$ cat config.mk
export PLATFORM = ihp-sg13g2
export DESIGN_NAME = eng_wrapper_flat
export DESIGN_NICKNAME = d
export VERILOG_FILES = /design/src/rtl/eng_wrapper_pkg.sv /design/src/rtl/eng_wrapper_if.sv /design/src/rtl/eng_wrapper_run_counter.sv /design/src/rtl/eng_wrapper.sv /design/src/flat_wrapper.sv
export SDC_FILE = /design/constraint.sdc
export NUM_CORES = 1
export LEC_CHECK = 0
export ABC_CLOCK_PERIOD_IN_PS = 900
export BUFFER_PORTS_ARGS = -buffer_cell sg13g2_buf_2
export CORE_AREA = 24 24 87 90
export CTS_BUF_LIST = sg13g2_buf_8
export DETAILED_ROUTE_END_ITERATION = 10
export DIE_AREA = 0 0 111 114
export HOLD_SLACK_MARGIN = 0.02
export PLACE_DENSITY = 0.3
export SETUP_SLACK_MARGIN = 0.3
export SLEW_MARGIN = 25
export SYNTH_ARGS = -nofsm -noshare
export SYNTH_HDL_FRONTEND = slang
export SYNTH_SLANG_ARGS = --single-unit
$ cat constraint.sdc
create_clock -name clk -period 0.9 [get_ports clk]
set_input_delay 0.18 -clock clk [delete_from_list [all_inputs] [get_ports clk]]
set_output_delay 0.18 -clock clk [all_outputs]
set_load 0.05 [all_outputs]
$ cat src/rtl/eng_wrapper_pkg.sv
// eng_wrapper_pkg: shared types and defaults for the engine sequencing controller.
//   state_t           - controller state encoding
//   DEF_NUM_RUNS      - default number of engine runs per request
//   DEF_BUSY_TIMEOUT  - default busy watchdog length in cycles (ENG_TIMEOUT_EN builds)
package eng_wrapper_pkg;

    localparam int DEF_NUM_RUNS     = 4;
    localparam int DEF_BUSY_TIMEOUT = 16;

    typedef enum logic [2:0] {
        IDLE,
        WAIT_REL,
        INIT,
        LAUNCH,
        WAIT_BUSY,
        WAIT_READY,
        NEXT,
        FINISH
    } state_t;

endpackage

$ cat src/rtl/eng_wrapper_if.sv
// eng_wrapper_if: user/engine handshake bundle of the sequencing controller.
//   start     - user request level (master -> slave)
//   eng_done  - engine ready, low while busy (master -> slave)
//   done      - all runs complete (slave -> master)
//   eng_start - one-cycle engine launch pulse (slave -> master)
//   inc_count - one-cycle pulse after each completed run (slave -> master)
//   rst_count - one-cycle pulse clearing run counters (slave -> master)
// The controller uses the slave modport; the user/engine side uses master.
interface eng_wrapper_if;

    logic start;
    logic eng_done;
    logic done;
    logic eng_start;
    logic inc_count;
    logic rst_count;

    modport master (
        output start, eng_done,
        input  done, eng_start, inc_count, rst_count
    );

    modport slave (
        input  start, eng_done,
        output done, eng_start, inc_count, rst_count
    );

endinterface

$ cat src/rtl/eng_wrapper_run_counter.sv
// run_counter: synchronous clear/increment counter with terminal-count flag.
//   clk, rst - clock, asynchronous active-high reset
//   clr      - synchronous clear (wins over inc)
//   inc      - increment by one
//   tc       - high while the count equals TERM
module run_counter #(
    parameter int W    = 3,
    parameter int TERM = 0
) (
    input  logic clk,
    input  logic rst,
    input  logic clr,
    input  logic inc,
    output logic tc
);

    logic [W-1:0] count;

    always_ff @(posedge clk or posedge rst) begin
        if (rst)
            count <= '0;
        else if (clr)
            count <= '0;
        else if (inc)
            count <= count + W'(1);
    end

    assign tc = (count == W'(TERM));

endmodule

$ cat src/rtl/eng_wrapper.sv
// eng_wrapper: runs an external engine NUM_RUNS times per user request.
//   clk, rst - system clock, asynchronous active-high reset
//   bus      - eng_wrapper_if.slave: start/eng_done in; done/eng_start/
//              inc_count/rst_count out (all Moore-decoded from state)
// Optional build macro ENG_TIMEOUT_EN adds a BUSY_TIMEOUT-cycle watchdog on
// WAIT_BUSY; a run whose engine never drops eng_done is then treated as done.
//
// state      | meaning
// IDLE       | waiting for start
// WAIT_REL   | start seen, waiting for its release
// INIT       | rst_count pulse, run count cleared
// LAUNCH     | eng_start pulse
// WAIT_BUSY  | waiting for engine to go busy (eng_done low)
// WAIT_READY | waiting for engine to finish (eng_done high)
// NEXT       | inc_count pulse, run count advanced
// FINISH     | done held until the next start
module eng_wrapper
    import eng_wrapper_pkg::*;
#(
    parameter int NUM_RUNS = DEF_NUM_RUNS,
    parameter int CNT_W    = $clog2(NUM_RUNS + 1)
`ifdef ENG_TIMEOUT_EN
    , parameter int BUSY_TIMEOUT = DEF_BUSY_TIMEOUT
`endif
) (
    input  logic          clk,
    input  logic          rst,
    eng_wrapper_if.slave  bus
);

    state_t state;
    state_t state_nxt;
    logic   last_run;
    logic   busy_expired;

    // Terminal compare sits on the pre-increment value in NEXT, so the
    // counter tops out at NUM_RUNS and never wraps.
    run_counter #(
        .W    (CNT_W),
        .TERM (NUM_RUNS - 1)
    ) u_runs (
        .clk (clk),
        .rst (rst),
        .clr (state == INIT),
        .inc (state == NEXT),
        .tc  (last_run)
    );

`ifdef ENG_TIMEOUT_EN
    // Held clear outside WAIT_BUSY, so it reads 0 on the first busy-wait
    // cycle and flags on the BUSY_TIMEOUT-th.
    run_counter #(
        .W    ($clog2(BUSY_TIMEOUT + 1)),
        .TERM (BUSY_TIMEOUT - 1)
    ) u_wdog (
        .clk (clk),
        .rst (rst),
        .clr (state != WAIT_BUSY),
        .inc (state == WAIT_BUSY),
        .tc  (busy_expired)
    );
`else
    assign busy_expired = 1'b0;
`endif

    always_ff @(posedge clk or posedge rst) begin
        if (rst)
            state <= IDLE;
        else
            state <= state_nxt;
    end

    always_comb begin
        state_nxt = state;
        case (state)
            IDLE:       if (bus.start)                     state_nxt = WAIT_REL;
            WAIT_REL:   if (!bus.start)                    state_nxt = INIT;
            INIT:                                          state_nxt = LAUNCH;
            LAUNCH:                                        state_nxt = WAIT_BUSY;
            WAIT_BUSY:  if (!bus.eng_done || busy_expired) state_nxt = WAIT_READY;
            WAIT_READY: if (bus.eng_done)                  state_nxt = NEXT;
            NEXT:       state_nxt = last_run ? FINISH : LAUNCH;
            FINISH:     if (bus.start)                     state_nxt = WAIT_REL;
            default:                                       state_nxt = IDLE;
        endcase
    end

    assign bus.rst_count = (state == INIT);
    assign bus.eng_start = (state == LAUNCH);
    assign bus.inc_count = (state == NEXT);
    assign bus.done      = (state == FINISH);

endmodule

$ cat src/flat_wrapper.sv
// flat-port wrapper written by rule: the top's interface ports become plain ports
module eng_wrapper_flat import eng_wrapper_pkg::*;
#(
    parameter int NUM_RUNS = DEF_NUM_RUNS,
    parameter int CNT_W    = $clog2(NUM_RUNS + 1)

)
  (clk, rst, bus_start, bus_eng_done, bus_done, bus_eng_start, bus_inc_count, bus_rst_count);
  eng_wrapper_if bus_i ();
  input  logic clk;
  input  logic rst;
  input wire logic [$bits(bus_i.start)-1:0] bus_start;
  input wire logic [$bits(bus_i.eng_done)-1:0] bus_eng_done;
  output wire logic [$bits(bus_i.done)-1:0] bus_done;
  output wire logic [$bits(bus_i.eng_start)-1:0] bus_eng_start;
  output wire logic [$bits(bus_i.inc_count)-1:0] bus_inc_count;
  output wire logic [$bits(bus_i.rst_count)-1:0] bus_rst_count;
  assign bus_i.start = bus_start;
  assign bus_i.eng_done = bus_eng_done;
  assign bus_done = bus_i.done;
  assign bus_eng_start = bus_i.eng_start;
  assign bus_inc_count = bus_i.inc_count;
  assign bus_rst_count = bus_i.rst_count;
  eng_wrapper #(.NUM_RUNS(NUM_RUNS), .CNT_W(CNT_W)) u_core (.clk(clk), .rst(rst), .bus(bus_i));
endmodule
==> results by group, run 1 <==
Run status
  – Status: finished, final reports clean

Clocking
  – CTS H-tree depth: 1
  – Worst skew pair latency: 0.12 ns
  – Clock Pin Slew Worst Setup and Hold Paths: 0.02 ns
  – # clock sinks: 6
  – Number of buffers created by CTS: 3
  – TritonCTS clock tree: done
  – CTS Root Cell: sg13g2_buf_8
  – Maximum clock path buffer count: 2
  – Number of hold buffers added after CTS: 0

Pwr
  – Pwr Total: 1.69 mW
  – VDD IR max: 5.37 mV
  – Part of the total power dissipated in sequential elements: 36.1%
  – Power per cell area: about 1700 nW/um2
  – Pint: 1.22 mW
  – LEAKAGE: 182 nW
  – Power dissipated by switching net loads: 0.467 mW
  – Proportion of power drawn by the clock network: 19.5%
  – Share of total power consumed by net switching: 27.6%
  – Logic pwr share: 44.4%

GRT
  – Maximum number of pins on one net before global-route repair: 7
  – Number of antenna violations at the first check in global routing: 0
  – Via count of the first global-routing pass: 336
  – Total overflow reported by the global router: 0
  – Wire length of the first global-routing pass: 1960 um
  – GRT Overall Usage: under 10%

Floorplanning
  – Die height: approximately 110 um
  – Die extent in x: 111 um
  – Top-level port count: 8
  – Die area: 12,700 um2
  – Starting Density: 16.0%
  – Tapcells inserted: 0
  – Core Rows: 16
  – Area of the core region: ~3800 um2

Place
  – Weighted congestion at the end of routability-driven global placement: 0.463
  – DP Area: 699 um2
  – Post-placement worst setup slack: 0.115 ns
  – Total half-perimeter wirelength after legalization and detailed placement: 891 um
  – # port buffers: 7
  – Placed cell count: 49

Routing
  – Routed Antenna Nets: 0
  – Detailed-route DRC error count: 0
  – Router iterations before antenna repair: 2
  – Vias after detailed routing: 316
  – WL Metal4: 0 um
  – Detail-routed via count per cell: 4.94
  – DRC marker count from the first detailed-route iteration: 32
  – Metal3 routed wirelength: 567 um
  – Total routed wirelength: about 1300 um
  – Routed wirelength normalized by instance count: a little under 20 um
  – Metal2 wire length: 694 um

Cells and area
  – Number of antenna repair diodes: 0
  – Leading cell type in the layout, fill and taps excluded: sg13g2_buf_1
  – Number of fill cells: 279
  – Layout Cell Area excl Fill: 980 um2
  – Layout area overhead: 60.7%
  – Fraction of layout instances using a drive strength above 1: 40.6%
  – Post-layout util: about 26%
  – Number of standard cells in the layout, taps in and fillers out: 64
  – Final nets: 69
  – Leading cell types in the layout, fill and taps excluded: 12 x sg13g2_buf_1, 8 x sg13g2_buf_8, 7 x sg13g2_o21ai_1, 4 x sg13g2_buf_2

STA
  – Final setup violation count: 0
  – Final period utilization: 91.3%
  – Transition at the pin with the smallest max-transition slack: between 0.15 and 0.2 ns
  – Min Clock Period, post-route: 0.821 ns
  – Pins over their fanout limit: 0
  – Maximum operating frequency: about 1200 MHz
  – Final sum of negative setup slack: 0 ns
  – Number of pins exceeding their max-slew limit in the final report: 0
  – Unrepaired setup endpoints after global routing: true
  – Slew HR: 93.0%
  – Worst-case clock skew: 0.00132 ns
  – Worst Hold Slack: between 0.2 and 0.3 ns
  – Number of endpoints with negative hold slack in the final report: 0
  – Worst-case setup margin in the final layout: approximately 0.08 ns

Synthesis
  – Post-synthesis area per instance: 15.6 um2
  – Mapped Nets: 43
  – Gate count of the mapped netlist: 39
  – Unique cell type count in the Yosys netlist: 17
  – Total number of yosys warnings: 1
  – Yosys reg bits: 6
  – Cell area after technology mapping: between 600 and 700 um2
  – Seq/Total Area, Yosys: about half

Worst hold path
  – Number of stages on the worst hold path: 3
  – Worst min-delay path category: input pin to flip-flop
  – Hold_sp: bus_eng_done
  – Worst hold path endpoint: u_core.state[1]

Worst setup path
  – Largest fanout of any net on the critical path: 4
  – Arrival time of the worst setup path: about 0.64 ns
  – Crit path buffers/inverters: 1
  – Type of the setup path with the least slack: flip-flop to output pin
  – Endpoint required time on the critical path: 0.72 ns
  – R2R Setup Slk: about 0.14 ns
  – Endpoint kind of the worst setup timing path: output pin
  – Worst r2r src: u_core.state[0]
  – Slowest CP cell: sg13g2_dfrbpq_2
  – Largest delay contributor family on the critical path: simple AND/OR/NAND/NOR gates
  – R2R cell count: 6
  – R2r endpoint: u_core.u_runs.count[2]
  – CP Cell Sequence: and2_2 > nor2b_2 > buf_8
  – Stage delay of the slowest cell on the critical path: 0.19 ns
  – Startpoint types: flip-flop

Job
  – Max Cap Violations: 0
cell type report:
| type | instances | area [um2] | area share (%) |
|---|---|---|---|
| Clock buffer | 3 | 70.8 | 7.22 |
| Clock inverter | 1 | 5.44 | 0.556 |
| Inverter | 3 | 21.8 | 2.22 |
| Multi-Input combinational cell | 29 | 296 | 30.2 |
| Sequential cell | 6 | 299 | 30.6 |
| Timing Repair Buffer | 22 | 287 | 29.3 |
cells by family after synthesis:
logic type             Yosys count  share of synthesized area [%]
DFF                              6                           48.2
muxes                            1                           3.27
buffers and inverters            4                           6.55
AOI/OAI and AO/OA               10                           15.2
and+or+nand+nor                 18                           26.8
worst max-delay path by stage:
stage               slack [ns]  cells after the start             to            start
floorplan                 0.18                      2  bus_eng_start  u_core.state[1]
global placement          0.13                      4  bus_inc_count  u_core.state[1]
detailed placement        0.11                      4  bus_inc_count  u_core.state[1]
CTS                       0.07                      3  bus_eng_start  u_core.state[1]
global route              0.05                      3  bus_eng_start  u_core.state[1]
finish                    0.08                      3  bus_eng_start  u_core.state[0]
Yosys cell counts:
library cell,n,area (um2)
sg13g2_nor2b_2,1,12.7
sg13g2_nand2_1,2,14.5
sg13g2_or2_1,1,9.07
sg13g2_mux2_2,1,20.0
sg13g2_nor2_1,2,14.5
sg13g2_nor2b_1,3,27.2
sg13g2_and2_1,3,27.2
sg13g2_o21ai_1,7,63.5
sg13g2_dfrbpq_1,6,294
sg13g2_nand3_1,1,9.07
sg13g2_buf_8,1,23.6
sg13g2_a21oi_1,2,18.1
sg13g2_nand4_1,1,10.9
sg13g2_inv_1,3,16.3
sg13g2_nand2b_1,3,27.2
sg13g2_a22oi_1,1,10.8
sg13g2_nand2_2,1,10.9
power by group through the flow:
stage	clock network [mW]	logic [mW]	registers [mW]
2_1_floorplan	0	0.391	0.602
3_5_place_dp	0	0.433	0.644
5_1_grt	0.350	0.812	0.627
3_3_place_gp	0	0.441	0.644
6_report	0.329	0.751	0.611
4_1_cts	0.334	0.653	0.610
per-layer routing:
metal   GRT usage [%]  share of wire [%]  vias to the layer above
Metal4              0                  0                        0
Metal5              0                  0                        -
Metal2           3.51                 55                      131
Metal1              -                  -                      185
Metal3           2.70                 45                        0
flip-flops by register name, indices dropped and copies added (netlist names):
signal               flops
u_core.state             3
u_core.u_runs.count      3
repair_timing:
| action | in CTS | in global routing |
|---|---|---|
| pin swaps | 4 | 3 |
| setup buffers | 9 | 2 |
| endpoints found under the setup margin | 10 | 10 |
| resized for setup | 12 | 5 |
tightest hold or removal path, delay by kind of cell:
kind            cells  cell delay (ns)
compound gates      2             0.13
buf+inv             1             0.06
Power figures use the tool's default switching activity.
==> run 2: changes to the inputs <==
ABC_AREA = 1   (was not set)
PLACE_DENSITY = 0.35   (was 0.3)
==> run 2 against run 1 <==
Against the previous run: register-to-register slack got worse by 0.07 ns; sequential share of layout area down 6.8 points; setup slack worse by 0.019 ns; design area increased by 29%; count of clock-buffer cells in the layout is the same; utilization is 7.4 points higher; clock power rose by 2%; area after synthesis up 47%; critical path depth unchanged; die area did not move; sequential cell count stayed put; sequential power down 1%; highest routed layer unchanged.
==> results by group, run 2 <==
GRT
  – Via count of the first global-routing pass: 480
  – GRT Overall Usage: 1.98%
  – Total overflow reported by the global router: 0
  – Number of antenna violations at the first check in global routing: 0
  – Maximum number of pins on one net before global-route repair: 7
  – Wire length of the first global-routing pass: 2700 um

Clocking
  – Clock Pin Slew Worst Setup and Hold Paths: 0.02 ns
  – TritonCTS clock tree: done
  – Maximum clock path buffer count: 2
  – CTS H-tree depth: 1
  – Worst skew pair latency: 0.12 ns
  – # clock sinks: 6
  – CTS Root Cell: sg13g2_buf_8
  – Number of buffers created by CTS: 3
  – Number of hold buffers added after CTS: 0

Worst setup path
  – Largest fanout of any net on the critical path: 6
  – Arrival time of the worst setup path: 0.66 ns
  – Slowest CP cell: sg13g2_dfrbpq_2
  – Endpoint required time on the critical path: just over 0.7 ns
  – Type of the setup path with the least slack: flip-flop to output pin
  – Startpoint types: flip-flop
  – CP Cell Sequence: buf_8 > nor2_2 > buf_8
  – Stage delay of the slowest cell on the critical path: 0.22 ns
  – Cell mode on critical path: sg13g2_buf_8
  – Endpoint kind of the worst setup timing path: output pin

Pwr
  – Proportion of power drawn by the clock network: 17.0%
  – Share of total power consumed by net switching: between 30% and 40%
  – Power per cell area: 1560 nW/um2
  – Pint: 1.32 mW
  – VDD IR max: 9.97 mV
  – LEAKAGE: 169 nW
  – Power dissipated by switching net loads: 0.642 mW
  – Part of the total power dissipated in sequential elements: between 30% and 40%
  – Logic pwr share: 52.4%

Synthesis
  – Cell type with the highest aggregate area in the netlist: sg13g2_dfrbpq_1
  – Gate count of the mapped netlist: 64
  – Total number of yosys warnings: 1
  – Share of Yosys cell area claimed by the top area cell type: 32.9%
  – Post-synthesis area per instance: ~14 um2
  – Synth Flop Type: sg13g2_dfrbpq_1
  – Mapped Nets: a little under 70
  – Most instantiated library cell after synthesis: sg13g2_nand2_1
  – Unique cell type count in the Yosys netlist: 18
  – Most frequent cells after synthesis: 15 x sg13g2_nand2_1, 9 x sg13g2_inv_1, 7 x sg13g2_nor2_1
  – Cell area after technology mapping: slightly below 900 um2
  – Seq/Total Area, Yosys: 32.9%
  – Cell types occupying the most area after synthesis: sg13g2_dfrbpq_1 33%, sg13g2_buf_16 15%, sg13g2_nand2_1 12%, sg13g2_nor2_2 6.1%, sg13g2_nor2_1 5.7%
  – Yosys reg bits: 6

Routing
  – Routed wirelength normalized by instance count: approximately 17 um
  – Vias after detailed routing: 421
  – WL Metal4: 0 um
  – DRC marker count from the first detailed-route iteration: 16
  – Routed Antenna Nets: 0
  – Total routed wirelength: about 1500 um
  – Metal2 wire length: just under 800 um
  – Detailed-route DRC error count: 0
  – Metal3 routed wirelength: approximately 750 um
  – Router iterations before antenna repair: 2
  – Detail-routed via count per cell: between 4 and 5

Worst hold path
  – Worst min-delay path category: input pin to flip-flop

Place
  – Weighted congestion at the end of routability-driven global placement: approximately 0.47
  – Post-placement worst setup slack: about 0.085 ns
  – # port buffers: 7
  – Total half-perimeter wirelength after legalization and detailed placement: 1120 um

Floorplanning
  – Die area: about 13,000 um2
  – Starting Density: 23.5%
  – Area of the core region: 3800 um2
  – Tapcells inserted: 0
  – Die extent in x: ~110 um
  – Die height: 114 um
  – Top-level port count: 8
  – Core Rows: 16

STA
  – Transition at the pin with the smallest max-transition slack: around 0.17 ns
  – Unrepaired setup endpoints after global routing: true
  – Slew HR: approximately 93%
  – Final sum of negative setup slack: 0 ns
  – Worst-case setup margin in the final layout: around 0.06 ns
  – Number of pins exceeding their max-slew limit in the final report: 0
  – Pins over their fanout limit: 0
  – Final setup violation count: 0
  – Min Clock Period, post-route: roughly 0.84 ns
  – Maximum operating frequency: 1190 MHz
  – Final period utilization: a little over 90%
  – Worst-case clock skew: 0.000588 ns
  – Number of endpoints with negative hold slack in the final report: 0

Cells and area
  – Number of fill cells: 261
  – Number of antenna repair diodes: 0
  – Layout area overhead: 41.2%
  – Storage element area: between 200 and 300 um2
  – Fraction of layout instances using a drive strength above 1: 55.6%
  – Final nets: 95
  – Leading cell types in the layout, fill and taps excluded: 11 x sg13g2_nand2_2, 11 x sg13g2_buf_8, 11 x sg13g2_buf_1, 8 x sg13g2_nor2_2, 8 x sg13g2_nand2_1
  – Area occupied by multi-input gates: 439 um2
  – Largest registers: u_core.state: 3 flops, u_core.u_runs.count: 3 flops

Run status
  – Status: finished, final reports clean

Job
  – Max Cap Violations: 0
## run 2: cell count changes after synthesis, sizes merged, moves of 2 or more
| cell | change |
|---|---|
| nand2 | +16 |
| nor2 | +10 |
| inv | +8 |
| o21ai | -6 |
| and2 | -3 |
| nand3 | +3 |
| buf | +2 |
| nor2b | -2 |
## run 2: worst max-delay path, delay by kind of cell, from the launching register on
family,cells,cell delay [ns]
flip-flops,1,0.22
buffers and inverters,2,0.22
AND/OR/NAND/NOR,1,0.10
## run 2: final cells by class
type | count | share of cell area, %
multi-input combinational | 44 | 34.8
inverter | 11 | 7.04
timing repair buffer | 25 | 28.4
sequential | 6 | 23.7
clock inverter | 1 | 0.431
clock buffer | 3 | 5.60
## run 2: worst paths after layout
| path | slack, ns | end | startpoint | cells past startpoint |
|---|---|---|---|---|
| worst max-delay path | 0.06 | bus_inc_count | u_core.state[0] | 3 |
| worst min-delay path | 0.29 | u_core.state[1] | bus_start | 4 |
| worst max register to register | 0.07 | u_core.state[0] | u_core.state[0] | 8 |
| worst min register to register | 0.32 | u_core.u_runs.count[2] | u_core.u_runs.count[2] | 2 |
| max in group asynchronous | 0.49 | u_core.u_runs.count[2] | rst | 2 |
| min in group asynchronous | 0.39 | u_core.state[2] | rst | 2 |
## run 2: timing repair
| item | CTS | global route |
|---|---|---|
| setup buffers | 12 | 3 |
| setup endpoints to repair | 10 | 10 |
| gates resized for setup | 15 | 15 |
| pin swaps | 5 | 7 |
## run 2: kinds of logic (layout without fill, tap and decap cells)
| logic type | Yosys count | in the layout | share of synthesized area (%) |
|---|---|---|---|
| AOI/OAI and AO/OA | 3 | 3 | 3.04 |
| buffers and inverters | 14 | 40 | 23.9 |
| and+or+nand+nor | 41 | 41 | 40.2 |
| DFF | 6 | 6 | 32.9 |
## run 2: layer usage
metal   track usage, %  vias up  share of wire [%]
Metal1               -      247                  -
Metal2            4.90      174                 51
Metal3            3.24        0                 49
Metal4               0        0                  0
Metal5               0        -                  0
## run 2: power groups by stage
stage          clock network [mW]  logic (mW)  registers [mW]
5_1_grt                     0.348        1.13           0.614
2_1_floorplan                   0       0.703           0.574
4_1_cts                     0.339       0.833           0.594
6_report                    0.334        1.03           0.602
3_3_place_gp                    0       0.639           0.633
3_5_place_dp                    0       0.629           0.632
## run 2: stage by stage
step	hold slack [ns]	power [mW]	std cells	util, %	instance area, um2
2_1_floorplan	0.278	1.28	64	-	911
3_3_place_gp	0.308	1.27	71	23.5	893
3_5_place_dp	0.303	1.26	71	23.5	893
4_1_cts	0.287	1.77	87	30.0	1140
5_1_grt	0.309	2.09	90	33.2	1260
6_report	0.287	1.97	90	33.2	1260
